**config.mk**
```make
export PLATFORM = asap7
export DESIGN_NAME = store_data_queue
export DESIGN_NICKNAME = d
export VERILOG_FILES = /design/src/rtl/store_dq_pkg.sv /design/src/rtl/sel_prio_enc.sv /design/src/rtl/store_data_queue.sv
export SDC_FILE = /design/constraint.sdc
export NUM_CORES = 1
export LEC_CHECK = 0
export ABC_CLOCK_PERIOD_IN_PS = 295
export BUFFER_PORTS_ARGS = -buffer_cell BUFx2_ASAP7_75t_R
export CAP_MARGIN = 0
export CORE_ASPECT_RATIO = 0.9
export CORE_MARGIN = 1.5
export CORE_UTILIZATION = 45
export CORNER = TC
export DETAILED_ROUTE_END_ITERATION = 6
export GPL_TIMING_DRIVEN = 0
export PLACE_DENSITY = 0.69
export SYNTH_ARGS = -nofsm -noshare
export SYNTH_HDL_FRONTEND = slang
export SYNTH_SLANG_ARGS = --single-unit
```
**constraint.sdc**
```tcl
# times in ps, capacitances in fF
create_clock -name clk -period 295 [get_ports clk]
set_clock_uncertainty 5 [all_clocks]
set_input_delay 59 -clock clk [delete_from_list [all_inputs] [get_ports clk]]
set_output_delay 59 -clock clk [all_outputs]
set_load 0.5 [all_outputs]
```
**src/rtl/store_dq_pkg.sv**
```systemverilog
// Shared types and constants for the store-data queue.
// Source indices, default widths and the queue entry layout.
package store_dq_pkg;

    localparam int SRC_X   = 0;
    localparam int SRC_Y   = 1;
    localparam int SRC_ACC = 2;
    localparam int SRC_PC  = 3;

    localparam int DEF_DW    = 16;
    localparam int DEF_AW    = 16;
    localparam int DEF_NSRC  = 4;
    localparam int DEF_DEPTH = 4;
    localparam int DEF_SW    = $clog2(DEF_NSRC);

    typedef struct packed {
        logic [DEF_AW-1:0] addr;
        logic [DEF_DW-1:0] data;
        logic [DEF_SW-1:0] src;
    } sdq_entry_t;

endpackage

```
**src/rtl/sel_prio_enc.sv**
```systemverilog
// Priority encoder: lowest set bit wins.
// Also flags any-set and more-than-one-set.
module sel_prio_enc #(
    parameter int N  = 4,
    parameter int IW = (N > 1) ? $clog2(N) : 1
) (
    input  logic [N-1:0]  vec,
    output logic [IW-1:0] idx,
    output logic          any,
    output logic          multi
);

    // Scan from the top so the lowest set index is written last.
    always_comb begin
        idx   = '0;
        any   = |vec;
        multi = |(vec & (vec - N'(1)));
        for (int i = N - 1; i >= 0; i--) begin
            if (vec[i]) idx = IW'(i);
        end
    end

endmodule

```
**src/rtl/store_data_queue.sv**
```systemverilog
// Store-data path: source select, tag and FIFO toward data memory.
// Define STORE_SEL_CHECK_EN to add the sticky multi-hot select flag sel_err.
module store_data_queue
    import store_dq_pkg::*;
#(
    parameter int DW    = DEF_DW,
    parameter int AW    = DEF_AW,
    parameter int N_SRC = DEF_NSRC,
    parameter int DEPTH = DEF_DEPTH,
    parameter int SW    = $clog2(N_SRC),
    parameter int PW    = $clog2(DEPTH),
    parameter int CW    = $clog2(DEPTH) + 1
) (
    input  logic                clk,
    input  logic                rst_n,
    input  logic [N_SRC*DW-1:0] src_data,
    input  logic [N_SRC-1:0]    src_sel,
    input  logic                store,
    input  logic [AW-1:0]       store_addr,
    output logic                store_ready,
    output logic                dm_valid,
    input  logic                dm_ready,
    output logic [AW-1:0]       dm_addr,
    output logic [DW-1:0]       dm_data,
    output logic [SW-1:0]       dm_src,
    output logic [CW-1:0]       count,
    output logic                drop_err,
    input  logic                clr_err
`ifdef STORE_SEL_CHECK_EN
    ,
    output logic                sel_err
`endif
);

    typedef struct packed {
        logic [AW-1:0] addr;
        logic [DW-1:0] data;
        logic [SW-1:0] src;
    } entry_t;

    entry_t        mem [DEPTH];
    logic [PW-1:0] wptr;
    logic [PW-1:0] rptr;
    logic [CW-1:0] cnt;
    logic [SW-1:0] sel_idx;
    logic          sel_any;
    logic [DW-1:0] sel_data;
    logic          full;
    logic          empty;
    logic          push;
    logic          pop;
    logic          drop;

`ifdef STORE_SEL_CHECK_EN
    logic          sel_multi;
`else
    logic          sel_multi_unused;
`endif

    sel_prio_enc #(
        .N  (N_SRC),
        .IW (SW)
    ) u_enc (
        .vec   (src_sel),
        .idx   (sel_idx),
        .any   (sel_any),
`ifdef STORE_SEL_CHECK_EN
        .multi (sel_multi)
`else
        .multi (sel_multi_unused)
`endif
    );

    // Pick the winning source word out of the packed bus.
    always_comb begin
        sel_data = '0;
        for (int i = 0; i < N_SRC; i++) begin
            if (sel_idx == SW'(i)) sel_data = src_data[i*DW +: DW];
        end
    end

    assign full        = (cnt == CW'(DEPTH));
    assign empty       = (cnt == '0);
    assign push        = store && sel_any && !full;
    assign pop         = !empty && dm_ready;
    assign drop        = store && sel_any && full;
    assign store_ready = !full;
    assign dm_valid    = !empty;
    assign count       = cnt;
    assign dm_addr     = mem[rptr].addr;
    assign dm_data     = mem[rptr].data;
    assign dm_src      = mem[rptr].src;

    // FIFO storage, pointers, occupancy and sticky drop flag.
    always_ff @(posedge clk or negedge rst_n) begin
        if (!rst_n) begin
            wptr     <= '0;
            rptr     <= '0;
            cnt      <= '0;
            drop_err <= 1'b0;
            for (int i = 0; i < DEPTH; i++) mem[i] <= '0;
        end else begin
            if (push) begin
                mem[wptr] <= '{addr: store_addr,
                               data: sel_data,
                               src:  sel_idx};
                wptr      <= wptr + PW'(1);
            end
            if (pop) rptr <= rptr + PW'(1);
            unique case ({push, pop})
                2'b10:   cnt <= cnt + CW'(1);
                2'b01:   cnt <= cnt - CW'(1);
                default: cnt <= cnt;
            endcase
            if (drop)         drop_err <= 1'b1;
            else if (clr_err) drop_err <= 1'b0;
        end
    end

`ifdef STORE_SEL_CHECK_EN
    // Sticky flag for stores issued with a multi-hot select.
    always_ff @(posedge clk or negedge rst_n) begin
        if (!rst_n)                  sel_err <= 1'b0;
        else if (store && sel_multi) sel_err <= 1'b1;
        else if (clr_err)            sel_err <= 1'b0;
    end
`endif

endmodule

```
---- Yosys cells after proc, flatten, opt, wreduce, memory -nomap -nowiden ----
Index checks and enable logic that the tools add are counted.
storage, ports and cells
  input port bits ......................... 89
  logic and storage cells ................. 60
  output and inout port bits .............. 40
  bits in registers ....................... 144
cells by class
  equal/unequal tests ..................... 6
  reduce and logical (&&, ||, !) cells .... 12
  $add $sub $neg .......................... 4
  $lt $le $gt $ge ......................... 3
  bitwise logic cells ..................... 2
  multiplexer cells ....................... 17
operators with widths
  kind                                                         count
  bitwise mux 136 bit                                          1
  two-way mux 34 bit                                           3
  binary-select mux 34 bit (select 2 bit)                      1
  demux 34 bit (select 2 bit)                                  1
  two-way mux 16 bit                                           4
  two-way mux 2 bit                                            4
  equality test 2 bit (second input constant)                  3
  greater-or-equal comparator 3 bit (second input constant)    2
  inverter 2 -> 3 bit                                          2
  case mux 3 bit (2 select lines)                              1
  logical AND 1 bit                                            5
  adder 2 x 1 -> 2 bit (second input constant)                 2
  equality test 2 x 1 -> 1 bit (second input constant)         2
  nonzero test 2 bit                                           2
  OR reduction 4 bit                                           1
  adder 3 x 1 -> 3 bit (second input constant)                 1
  equality test 3 bit (second input constant)                  1
  zero test 3 bit                                              1
  less-than comparator 3 x 1 -> 1 bit (second input constant)  1
  subtractor 3 x 1 -> 3 bit (second input constant)            1
  zero test 1 bit                                              2
  zero test 2 bit                                              1
  two-way mux 1 bit                                            2

---- Depth between registers and ports, before layout ----
Gate-level depths: netlist of the first run.
  word-level depth ........................ 10
  mapped depth ............................ 8
  gate-level depth less buffers ........... 4

---- Cells and area by module ----
A second synthesis of the first run with hierarchy kept.
second synthesis, totals
  cells, all modules ...................... 926
  area, all modules ....................... 122.078 µm²
modules (own cells, without submodules)
  module            instances  cells each  area each (µm²)
  store_data_queue  1          917         121.218
  sel_prio_enc      1          9           0.860

---- Worst setup path after synthesis of the first run ----
Ideal clock, no wire load.
  path kind ............................... input to register
  start ................................... in src_sel[3]
  end ..................................... reg mem[68] (netlist bit)
  data arrival time ....................... 265.9 ps
  slack ................................... -0.3 ps
  data required time ...................... 265.6 ps
  buffers on the path ..................... 4
  stages .................................. 8
  cells stage by stage .................... BUFx4f -> OR4x1 -> OA211x2 -> BUFx6f -> BUFx12f -> BUFx4f -> AO21x1 -> OAI21x1
between the ends
  cells in the longest elaborated chain, start to end .. 5
RTL lines
  item                            line                     source
  start, declared                 store_data_queue.sv:17   input logic [N_SRC-1:0] src_sel,
  two-way mux 2 bit (4 in a row)  sel_prio_enc.sv:19       if (vec[i]) idx = IW'(i);
  bitwise mux 136 bit             store_data_queue.sv:104  mem[wptr] <= '{addr: store_addr,
  end signal, assigned by index   store_data_queue.sv:104
  end, declared                   store_data_queue.sv:41   entry_t mem [DEPTH];
Parallel ways exist; a longest one is shown, timed or not.
A chain may end at the register's enable or synchronous reset.

---- Worst setup path after layout of the first run ----
  start ................................... reg rptr[0]
  end ..................................... out dm_data[2]
between the ends
  cells in the longest elaborated chain, start to end .. 4
RTL lines
  item                                       line                     source
  start, declared                            store_data_queue.sv:43   logic [PW-1:0] rptr;
  start signal, assigned                     store_data_queue.sv:109  if (pop) rptr <= rptr + PW'(1);
  inverter 2 -> 3 bit (not written as such)  store_data_queue.sv:91   assign dm_data = mem[rptr].data;
  binary-select mux 34 bit (select 2 bit)    store_data_queue.sv:91
  two-way mux 34 bit (2 in a row)            n/a
  end, declared                              store_data_queue.sv:24   output logic [DW-1:0] dm_data,
Every way passes these cells. The select of a mux whose other input is x is not followed.

==> results of run 1 <==
## worst paths after layout
check,from,to,slack (ps)
worst min-delay path,store_addr[12],mem[98],3
worst min register to register,drop_err,drop_err,53
worst max register to register,count[0],mem[105],4
worst max-delay path,rptr[0],dm_data[2],-78
min in group asynchronous,rst_n,mem[96],12
max in group asynchronous,rst_n,mem[110],158
## power by group
group | internal (mW) | switching [mW] | total (mW)
clock | 0.310 | 0.231 | 0.542
sequential | 0.989 | 0.153 | 1.14
combinational | 1.03 | 0.924 | 1.95
## registers in the layout, indices dropped and copies added (netlist names)
signal / cells
wptr: 2
rptr: 2
drop_err: 1
count: 3
mem: 136
## area by class of cell
| type | count | area [um^2] |
|---|---|---|
| clock buffers | 22 | 4.30 |
| fillers | 1428 | 118 |
| multi-input cells | 555 | 56.4 |
| inverters | 144 | 6.34 |
| flip-flops and latches | 144 | 54.6 |
| clock inverters | 8 | 0.642 |
| tie cells | 144 | 6.30 |
| plain buffers | 72 | 7.49 |
| repair buffers | 138 | 10.9 |
| well taps | 114 | 3.32 |
## cells by family (layout without fill, tap and decap cells)
group / after synthesis / after routing / synth area share, %
simple gates: 204 / 204 / 14.8
buf+inv: 217 / 384 / 10.5
flops: 144 / 144 / 44.0
compound gates: 346 / 346 / 29.9
xor+xnor: 5 / 5 / 0.659
other cells: 1 / 144 / 0.0353
## worst max-delay path, stage by stage (launching register included)
cell and delay (ps):
DFFASRHQNx1 70, BUFx5 42, BUFx3 35, AO21x1 26, AO21x1 23, BUFx2 21
## layer usage
layer / track usage, % / vias up / wire length [um] / share of wire [%]
M4: 3.25 / 89 / 473 / 14
M2: 26.4 / 5357 / 1240 / 38
M1: - / 3556 / - / -
M3: 19.7 / 792 / 1510 / 46
M7: 0 / - / 0 / 0
M6: 0 / 0 / 0 / 0
M5: 2.15 / 0 / 84 / 2.5
## repair_timing
item	in CTS	in global routing
hold buffers	3	2
resized for setup	30	14
setup buffers	4	1
endpoints found under the setup margin	36	41
pin swaps	1	1
hold endpoints to repair	38	14
## metrics by stage
step           setup TNS [ps]  cells  instance area [um^2]  worst slack (ps)  total power, mW
2_1_floorplan          -0.326   1060                   130            -0.326             2.59
3_3_place_gp            -7052   1300                   143             -37.2             3.01
3_5_place_dp            -4194   1302                   144             -38.3             3.03
4_1_cts                 -2405   1338                   150             -75.4             3.61
5_1_grt                 -2770   1341                   150             -85.5             3.75
6_report                -2479   1341                   150             -77.9             3.64
## placed cells by master, fill, tap and decap left out, types with 4 or more instances in the layout
master	count
BUFx10	18
OA31x2	32
AND4x1	19
NOR2x1	38
OA211x2	36
XNOR2x2	4
NAND2x2	4
INVx3	6
AND2x2	29
AO221x1	8
BUFx3	29
AO32x1	8
BUFx6f	16
DFFASRHQNx1	144
AND3x1	69
OA21x2	42
BUFx4f	4
NAND2x1	37
BUFx2	154
TIEHIx1	144
AO21x1	211
AOI21x1	5
INVx1	141
==> results.md, run 1 <==
- Run status: complete, but fails checks
- Failing checks: negative setup slack
- Worst skew pair latency: about 88 ps
- Total GRT Usage: 10.5%
- Residual DRC: 0
- CTS tree: done
- Commonest cells in the netlist: AO21x1 (211), DFFASRHQNx1 (144), INVx1 (144), AND3x1 (70), BUFx2 (45)
- Hold_ws: 2.73 ps
- Reg2reg path depth: 7
- Drt wl/cell: 2.47 um
- Synth area leader: DFFASRHQNx1
- Max-slew headroom: around 65%
- Synth cell types: 28
- Syn Area/Cell: 0.135 um^2
- Vias: 9794
- Synth warn: 1
- GRT overflow: 0
- Predominant post-synthesis flop cell: DFFASRHQNx1
- Drt first pass iters: 4
- Final setup viols: 34
- Synth Register Bits: between 100 and 150
- CP arrival: between 300 and 400 ps
- Crit-path max FO: 10
- Max-cap violations: 0
- Final worst-path cycle share: 126%
- Kind of critical path: flip-flop to output port
- Netlist Area Pre-Place: 124 um^2
- Critical Path RT: around 230 ps
- Setup crit end kind: output port
- Antenna Nets Post-Route: 0
- Avg Vias per Cell: about 7.3
- Core region area: between 200 and 300 um^2
- Htree depth: 4
- CTS Buffer Depth: 2
- Gate count of the mapped netlist: 917
- PortBufs: 126
- Chip Height: ~19 um
- Register area share after synthesis: around 44%
- Most common cell in the synthesized netlist: AO21x1
- CTS clk-pin slew, worst paths: 15 ps
- Starting Density: 46.2%
- Area contributors post-synth: DFFASRHQNx1 (44%), AO21x1 (15%), OA31x2 (5.6%)
- RD Place Congestion: 0.564
- Crit start category: flip-flop
- Rows: 57
- Max VDD drop: 6.79 mV
- Vias in the first global route: 8868
- Drt total wl: roughly 3300 um
- Pwr/cell area: 24200 nW/um^2
- Final min period: between 300 and 400 ps
- Die area: 384 um^2
- Hold Crit Class: primary input to flip-flop
- Ys async rst share: 100%
- I/O pins: 129
- Pin slew with the least headroom to its limit: 111 ps
- Final setup margin: -77.9 ps
- First-pass GRT wire length: between 4000 and 5000 um
- Root Buffer: BUFx4
- Final Max Tran Viols: 0
- Largest net degree at the start of global routing: between 50 and 60
- Yosys top cell area share: between 40% and 50%
- Nets: ~1300
- CTS sink cnt: ~140
- Final hold violations: 0
- FMAX: ~2700 MHz
- Worst hold stages: 3
- Leak pwr: around 100 nW
- Layout cell share with drive strength beyond 1: 32.0%
- RSZ-0062 raised after global routing: yes
- Die width: 20.5 um
- Post-DP HPWL: 2410 um
- Synth-to-Final Area Change: 21.3%
- CTS buffer count: 17
- Utilization after layout: 56.0%
- Diodes inserted: 0
- DR iter-0 viols: 244
Note: power is estimated with default switching activity, not from simulation.
==> run 2: changes to the inputs <==
==> constraint.sdc (replaced) <==
# times in ps, capacitances in fF
create_clock -name clk -period 295 [get_ports clk]
set_clock_uncertainty 5 [all_clocks]
set_input_delay 29.5 -clock clk [delete_from_list [all_inputs] [get_ports clk]]
set_output_delay 29.5 -clock clk [all_outputs]
set_load 0.5 [all_outputs]
==> run 2 against run 1 <==
  * The run still ends with negative setup slack unresolved
  * Register-to-register slack improved by 7 ps
  * Fmax is 10% higher
  * Final area grew 2.9%
  * First-iteration DRC count down 9.0%
  * Worst hold slack worse by 0.62 ps
  * Flip-flop and latch count is the same
  * Combinational power hardly changed
  * Clock power hardly changed
  * Power rose by 0.23%
  * Routed wire length grew 0.91%
==> results.md, run 2 (synthesized netlist as in run 1, its figures left out) <==
- Starting Density: 46.2% (unchanged)
- Final Max Tran Viols: 0 (unchanged)
- Post-route design area: 155 um^2 (+2.9%)
- Htree depth: 4 (unchanged)
- Crit-path max FO: 10 (unchanged)
- Setup crit end kind: output port
- Drt wl/cell: 2.38 um (-3.6%)
- Worst skew pair latency: 86 ps (about the same)
- Residual DRC: 0 (unchanged)
- Rows: 57 (unchanged)
- RSZ-0062 raised after global routing: yes
- Global Route M2 Usage: 26.3% (-0.087 points)
- GRT overflow: 0 (unchanged)
- GR Util M4: 3.41% (+0.16 points)
- RD Place Congestion: 0.561 (-0.51%)
- Drt total wl: 3340 um (+0.91%)
- Nets: 1365 (+4.6%)
- Final min period: 339 ps (-34.4 ps)
- Final setup viols: 34 (unchanged)
- Pwr/cell area: 23500 nW/um^2 (-2.6%)
- DR iter-0 viols: 222 (-9.0%)
- CTS tree: done
- Critical Path RT: 261 ps (+29 ps)
- Most common cell after layout, fill and taps aside: BUFx2
- Largest net degree at the start of global routing: 58 (unchanged)
- Placed instance count: 1302 (unchanged)
- Kind of critical path: flip-flop to output port
- Avg Vias per Cell: 7.24 (-0.88%)
- Core region area: 268 um^2 (unchanged)
- Diodes inserted: 0 (unchanged)
- Setup TNS: -1349 ps (+1130 ps)
- CTS buffer count: 17 (unchanged)
- Most Crowded Layer GR: M2
- Pin slew with the least headroom to its limit: 140 ps (+28.8 ps)
- Antenna Nets Post-Route: 0 (unchanged)
- Final hold violations: 0 (unchanged)
- I/O pins: 129 (unchanged)
- Layout cell share with drive strength beyond 1: 35.1% (+3.0 points)
- CTS clk-pin slew, worst paths: 16 ps (about the same)
- FMAX: 2950 MHz (+10%)
- Placement Setup Slack: -8.31 ps (+30.0 ps)
- Power, Total: 3.64 mW (+0.23%)
- Crit start category: flip-flop
- Vias: 10200 (+3.7%)
- Crit path max-delay family: buffers and inverters
- Synth-to-Final Area Change: 24.9%
- Cell mode on critical path: AO21x1
- Run status: complete, but fails checks
- Finished Layout Cells: 1403 (+4.6%)
- Drt first pass iters: 4 (unchanged)
- Max-slew headroom: 56.4% (-9.0 points)
- CP cell instances: BUFx5 > BUFx3 > AO21x1 > AO21x1 > BUFx2
- First-pass GRT wire length: 4930 um (-0.73%)
- Hold Crit Class: primary input to flip-flop
- Post-DP HPWL: 2380 um (-1.2%)
- CTS Buffer Depth: 2 (unchanged)
- CTS sink cnt: 144 (unchanged)
- Slowest cell on crit path: DFFASRHQNx1
- Die width: 20.5 um (unchanged)
- Biggest register: mem
- Final setup margin: -43.5 ps (+34.4 ps)
- Final worst-path cycle share: 115% (-12 points)
- Critical path's largest stage delay: 70 ps (about the same)
- Most frequent cells in the layout: BUFx2 (216), AO21x1 (211), DFFASRHQNx1 (144), TIEHIx1 (144), INVx1 (143)
- PortBufs: 126 (unchanged)
- Root Buffer: BUFx4
- Fillers: 1439 (+0.77%)
- Buf/Inv on CP: 3 (unchanged)
- Vias in the first global route: 8861 (-0.079%)
- Post-placement cell area: 144 um^2 (unchanged)
- Total GRT Usage: 10.4% (-0.063 points)
- Max reg flops: 136 (unchanged)
- M3 Usage GRT: 19.4% (-0.32 points)
- Leak pwr: 106 nW (+4.0%)
- Max-cap violations: 0 (unchanged)
- Die area: 384 um^2 (unchanged)
- CP arrival: 304 ps (-5 ps)
- Max VDD drop: 7.32 mV (+7.8%)
- Chip Height: 18.7 um (unchanged)
- Failing checks: negative setup slack
-- run 2: what timing repair did --
item,4_1_cts,5_1_grt
setup endpoints to repair,34,80
setup buffers,1,3
hold buffers,57,8
hold endpoints to repair,141,26
resized for setup,35,6
-- run 2: final timing paths --
| kind | end | depth (start not counted) | slack (ps) | from |
|---|---|---|---|---|
| min | mem[11] | 3 | 2 | src_data[9] |
| max in group asynchronous | mem[68] | 5 | 206 | rst_n |
| min in group asynchronous | mem[94] | 5 | 10 | rst_n |
| max reg2reg | mem[40] | 7 | 12 | count[0] |
| max | dm_data[7] | 5 | -44 | rptr[0] |
| min reg2reg | mem[103] | 1 | 53 | mem[103] |
-- run 2: layout make-up --
type	count	area [um^2]	area share, %
plain buffers	73	7.70	4.97
flip-flops and latches	144	54.6	35.3
well taps	114	3.32	2.15
clock inverters	11	0.977	0.631
multi-input cells	555	56.3	36.4
repair buffers	197	15.3	9.87
clock buffers	21	3.99	2.58
tie cells	144	6.30	4.07
inverters	144	6.31	4.08
-- run 2: metrics by stage --
stage               util [%]  hold slack (ps)
floorplan                  -             3.34
global placement        53.2             36.0
detailed placement      53.5             36.6
CTS                     57.3             1.07
global route            57.7           0.0964
finish                  57.7             2.11
-- run 2: tightest hold or removal path: cells and delay by family --
kind                   cells  cell delay (ps)
AO/OA/AOI/OAI              2               63
buffers and inverters      1               15
-- run 2: power breakdown --
| part | internal (mW) | total [mW] | switching [mW] |
|---|---|---|---|
| combinational | 1.04 | 1.96 | 0.921 |
| sequential | 0.989 | 1.14 | 0.153 |
| clock | 0.295 | 0.539 | 0.244 |
-- run 2: routing by layer --
layer  wire (um)  vias up
M7             0        -
M6             1        2
M5            97        5
M4           492      102
M3          1500      895
M2          1250     5474
M1             -     3679
==> run 3: changes to the inputs <==
--- a/config.mk
+++ b/config.mk
@@ -5,16 +5,16 @@
 export SDC_FILE = /design/constraint.sdc
 export NUM_CORES = 1
 export LEC_CHECK = 0
-export ABC_CLOCK_PERIOD_IN_PS = 295
+export ABC_AREA = 1
 export BUFFER_PORTS_ARGS = -buffer_cell BUFx2_ASAP7_75t_R
 export CAP_MARGIN = 0
 export CORE_ASPECT_RATIO = 0.9
 export CORE_MARGIN = 1.5
-export CORE_UTILIZATION = 45
+export CORE_UTILIZATION = 53
 export CORNER = TC
 export DETAILED_ROUTE_END_ITERATION = 6
 export GPL_TIMING_DRIVEN = 0
-export PLACE_DENSITY = 0.69
+export PLACE_DENSITY = 0.79
 export SYNTH_ARGS = -nofsm -noshare
 export SYNTH_HDL_FRONTEND = slang
 export SYNTH_SLANG_ARGS = --single-unit
==> run 3 against run 2 <==
  * The run still ends with negative setup slack unresolved
  * Critical endpoint is now dm_data[13]
  * Largest power group unchanged
  * Worst hold slack worse by 1.0 ps
  * Largest cell class unchanged
  * First-iteration DRC count shrank 8.6%
  * Clock power rose by 1%
  * Critical path depth up 1
  * Flip-flop and latch count stayed put
  * Sequential share of layout area grew 0.30 points
  * Routed wire length decreased by 11%
  * Critical path type unchanged
  * Sequential power grew 4%
  * Cell count fell by 5.3%
==> results.md, run 3 <==
- Run status: complete, but fails checks
- Failing checks: negative setup slack
- NetSw: 1.38 mW (+4.7%)
- PortBufs: 127 (+0.79%)
- Synth Register Bits: 144 (unchanged)
- Gate count of the mapped netlist: 797 (-13%)
- Netlist Area Pre-Place: 117 um^2 (-6.0%)
- Post-DP HPWL: 2030 um (-15%)
- Final worst-path cycle share: 112% (-2.5 points)
- Sequential power share: 31.8% (+0.5 points)
- Hold Crit Class: primary input to flip-flop
- Biggest register: mem
- Starting Density: 54.2% (+8.0 points)
- Placed instance count: 1171 (-10%)
- Htree depth: 4 (unchanged)
- Pin slew with the least headroom to its limit: 203 ps (+63.2 ps)
- Yosys top cell area share: 46.8% (+2.8 points)
- FMAX: 3020 MHz (+2.2%)
- Synth-to-Final Area Change: 31.7%
- RSZ-0062 raised after global routing: yes
- Most frequent cells in the layout: BUFx2 (231), AO21x1 (209), DFFASRHQNx1 (144), TIEHIx1 (144), NOR2x1 (88)
- Setup crit end kind: output port
- Final Max Tran Viols: 0 (unchanged)
- Synth area leader: DFFASRHQNx1
- Max-slew headroom: 36.6% (-20 points)
- Synth cell types: 22 (-21%)
- DR iter-0 viols: 203 (-8.6%)
- Final setup viols: 34 (unchanged)
- Reg2reg setup slack: 2 ps (-10 ps)
- Largest net degree at the start of global routing: 56 (-3.4%)
- Finished Layout Cells: 1329 (-5.3%)
- Core region area: 215 um^2 (-20%)
- First-pass GRT wire length: 4470 um (-9.2%)
- I/O pins: 129 (unchanged)
- Most common cell in the synthesized netlist: AO21x1
- Reg2Reg Capture Point: mem[35]
- CTS tree: done
- CTS buffer count: 17 (unchanged)
- Ys async rst share: 100% (unchanged)
- Predominant post-synthesis flop cell: DFFASRHQNx1
- Placement Setup Slack: -28.0 ps (-19.7 ps)
- Residual DRC: 0 (unchanged)
- Crit start category: flip-flop
- Fillers: 1077 (-25%)
- CP arrival: 297 ps (-7 ps)
- Cell-internal power: 2.35 mW (+0.94%)
- Critical path's largest stage delay: 71 ps (about the same)
- Final hold violations: 0 (unchanged)
- Area contributors post-synth: DFFASRHQNx1 (47%), AO21x1 (16%), AOI21x1 (7.1%)
- Vias in the first global route: 8811 (-0.56%)
- Rows: 51 (-11%)
- Root Buffer: BUFx4
- Most common cell after layout, fill and taps aside: BUFx2
- Max-cap violations: 0 (unchanged)
- Syn Area/Cell: 0.146 um^2 (+8.2%)
- Max VDD drop: 9.53 mV (+30%)
- Kind of critical path: flip-flop to output port
- Die area: 318 um^2 (-17%)
- RR Startpoint: count[2]
- Drt first pass iters: 4 (unchanged)
- Crit-path max FO: 10 (unchanged)
- Comb pwr share: 53.6% (-0.3 points)
- Layout cell share with drive strength beyond 1: 35.5% (+0.39 points)
- Pwr/cell area: 24300 nW/um^2 (+3.2%)
- Worst skew pair latency: 87 ps (about the same)
- Vias: 9557 (-5.9%)
- Antenna Nets Post-Route: 0 (unchanged)
- Hold_ws: 1.11 ps (-1.00 ps)
- Final min period: 331 ps (-7.36 ps)
- Diodes inserted: 0 (unchanged)
- RD Place Congestion: 0.574 (+2.3%)
- CTS clk-pin slew, worst paths: 17 ps (about the same)
- Commonest cells in the netlist: AO21x1 (209), DFFASRHQNx1 (144), NOR2x1 (87), AOI21x1 (71), OA21x2 (65)
- CTS Buffer Depth: 2 (unchanged)
- Final setup margin: -36.2 ps (+7.36 ps)
- CP Capture Point: dm_data[13]
- Drt total wl: 2970 um (-11%)
- Synth warn: 1 (unchanged)
- Power share of the clock group: 14.7% (about the same)
- GRT overflow: 0 (unchanged)
- Die width: 18.6 um (-9.1%)
- Setup TNS: -1137 ps (+212 ps)
- Drt wl/cell: 2.23 um (-6.2%)
- Leak pwr: 106 nW (+0.35%)
- Switch share: 37.0% (+0.84 points)
- Critical Path RT: 261 ps (about the same)
- Chip Height: 17.1 um (-9.0%)
- Avg Vias per Cell: 7.19 (-0.67%)
- Critical path origin: rptr[1]
- Total GRT Usage: 11.2% (+0.74 points)
- Max reg flops: 136 (unchanged)
- Nets: 1303 (-4.5%)
- CTS sink cnt: 144 (unchanged)
- Register area share after synthesis: 46.8% (+2.8 points)
- Reg2reg path depth: 8 (+1)
- CP cell instances: BUFx6f > BUFx6f > AO21x1 > AO21x1 > NAND2x1 > BUFx2
- Slowest cell on crit path: DFFASRHQNx1
- HP Start: src_data[16]
[run 3: cell count changes after synthesis, moves of 19 or more]
cell | previous run | this run
OA21x2 | 42 | 65
AND4x1 | 19 | 0
NAND2x1 | 37 | 60
AND2x2 | 29 | 9
AND3x1 | 70 | 8
OA211x2 | 36 | 0
INVx1 | 144 | 25
NOR2x1 | 38 | 87
NAND3x1 | 0 | 25
OA31x2 | 32 | 0
AOI21x1 | 5 | 71
[run 3: cell type report]
| cell class | count | area, um^2 | share of cell area [%] |
|---|---|---|---|
| timing repair inverter | 1 | 0.0875 | 0.0570 |
| tap | 102 | 2.97 | 1.94 |
| timing repair buffer | 252 | 20.1 | 13.1 |
| clock inverter | 10 | 1.11 | 0.722 |
| tie | 144 | 6.30 | 4.10 |
| sequential | 144 | 54.6 | 35.6 |
| inverter | 26 | 1.30 | 0.845 |
| buffer | 59 | 6.34 | 4.13 |
| clock buffer | 22 | 4.20 | 2.74 |
| multi-input combinational | 569 | 56.5 | 36.8 |
[run 3: stage by stage]
step | instance area (um^2) | power [mW] | utilization (%)
5_1_grt | 153 | 3.84 | 71.4
2_1_floorplan | 123 | 2.55 | -
3_5_place_dp | 136 | 2.95 | 63.3
6_report | 153 | 3.73 | 71.4
4_1_cts | 151 | 3.64 | 70.2
3_3_place_gp | 135 | 2.93 | 62.8
[run 3: worst min path at each step]
| stage | end | slack, ps | cells after the start |
|---|---|---|---|
| after floorplan | count[0] | 3 | 0 |
| after global placement | drop_err | 52 | 3 |
| after detailed placement | mem[24] | 48 | 1 |
| after CTS | mem[15] | 0.1 | 4 |
| after global routing | mem[106] | 0.8 | 5 |
| final | mem[70] | 1 | 5 |
[run 3: kinds of logic (layout without fill, tap and decap cells)]
family	Yosys count	in the layout	synth area share (%)
AO/OA/AOI/OAI	365	365	31.0
XOR/XNOR	4	4	0.551
buffers and inverters	85	370	4.74
flip-flops	144	144	46.8
other	1	144	0.0375
AND/OR/NAND/NOR	198	200	16.8
[run 3: routing by layer]
metal | global-route usage, % | routed length (um) | up-vias
M2 | 25.4 | 952 | 5162
M3 | 22.4 | 1470 | 844
M6 | 0 | 0 | 0
M4 | 3.37 | 417 | 131
M7 | 0 | 0 | -
M1 | - | - | 3418
M5 | 3.51 | 129 | 2
[run 3: worst max-delay path: cells and delay by family (launching register included)]
| family | cells | cell delay, ps |
|---|---|---|
| buffers and inverters | 3 | 71 |
| DFF | 1 | 71 |
| AOI/OAI and AO/OA | 2 | 50 |
| and+or+nand+nor | 1 | 14 |
[run 3: power by group through the flow]
stage	Clock [mW]	Sequential [mW]	Combinational [mW]
finish	0.547	1.18	2.00
global route	0.566	1.20	2.08
CTS	0.548	1.18	1.91
detailed placement	0	1.20	1.76
global placement	0	1.19	1.74
floorplan	0	1.17	1.38
[run 3: what timing repair did]
| action | 4_1_cts | 5_1_grt |
|---|---|---|
| gates cloned | 4 | 4 |
| hold endpoints to repair | 173 | 0 |
| setup endpoints to repair | 158 | 146 |
| gates resized for setup | 85 | 28 |
| pin swaps | 6 | 6 |
| hold buffers | 94 | 0 |
| setup buffers | 6 | 18 |
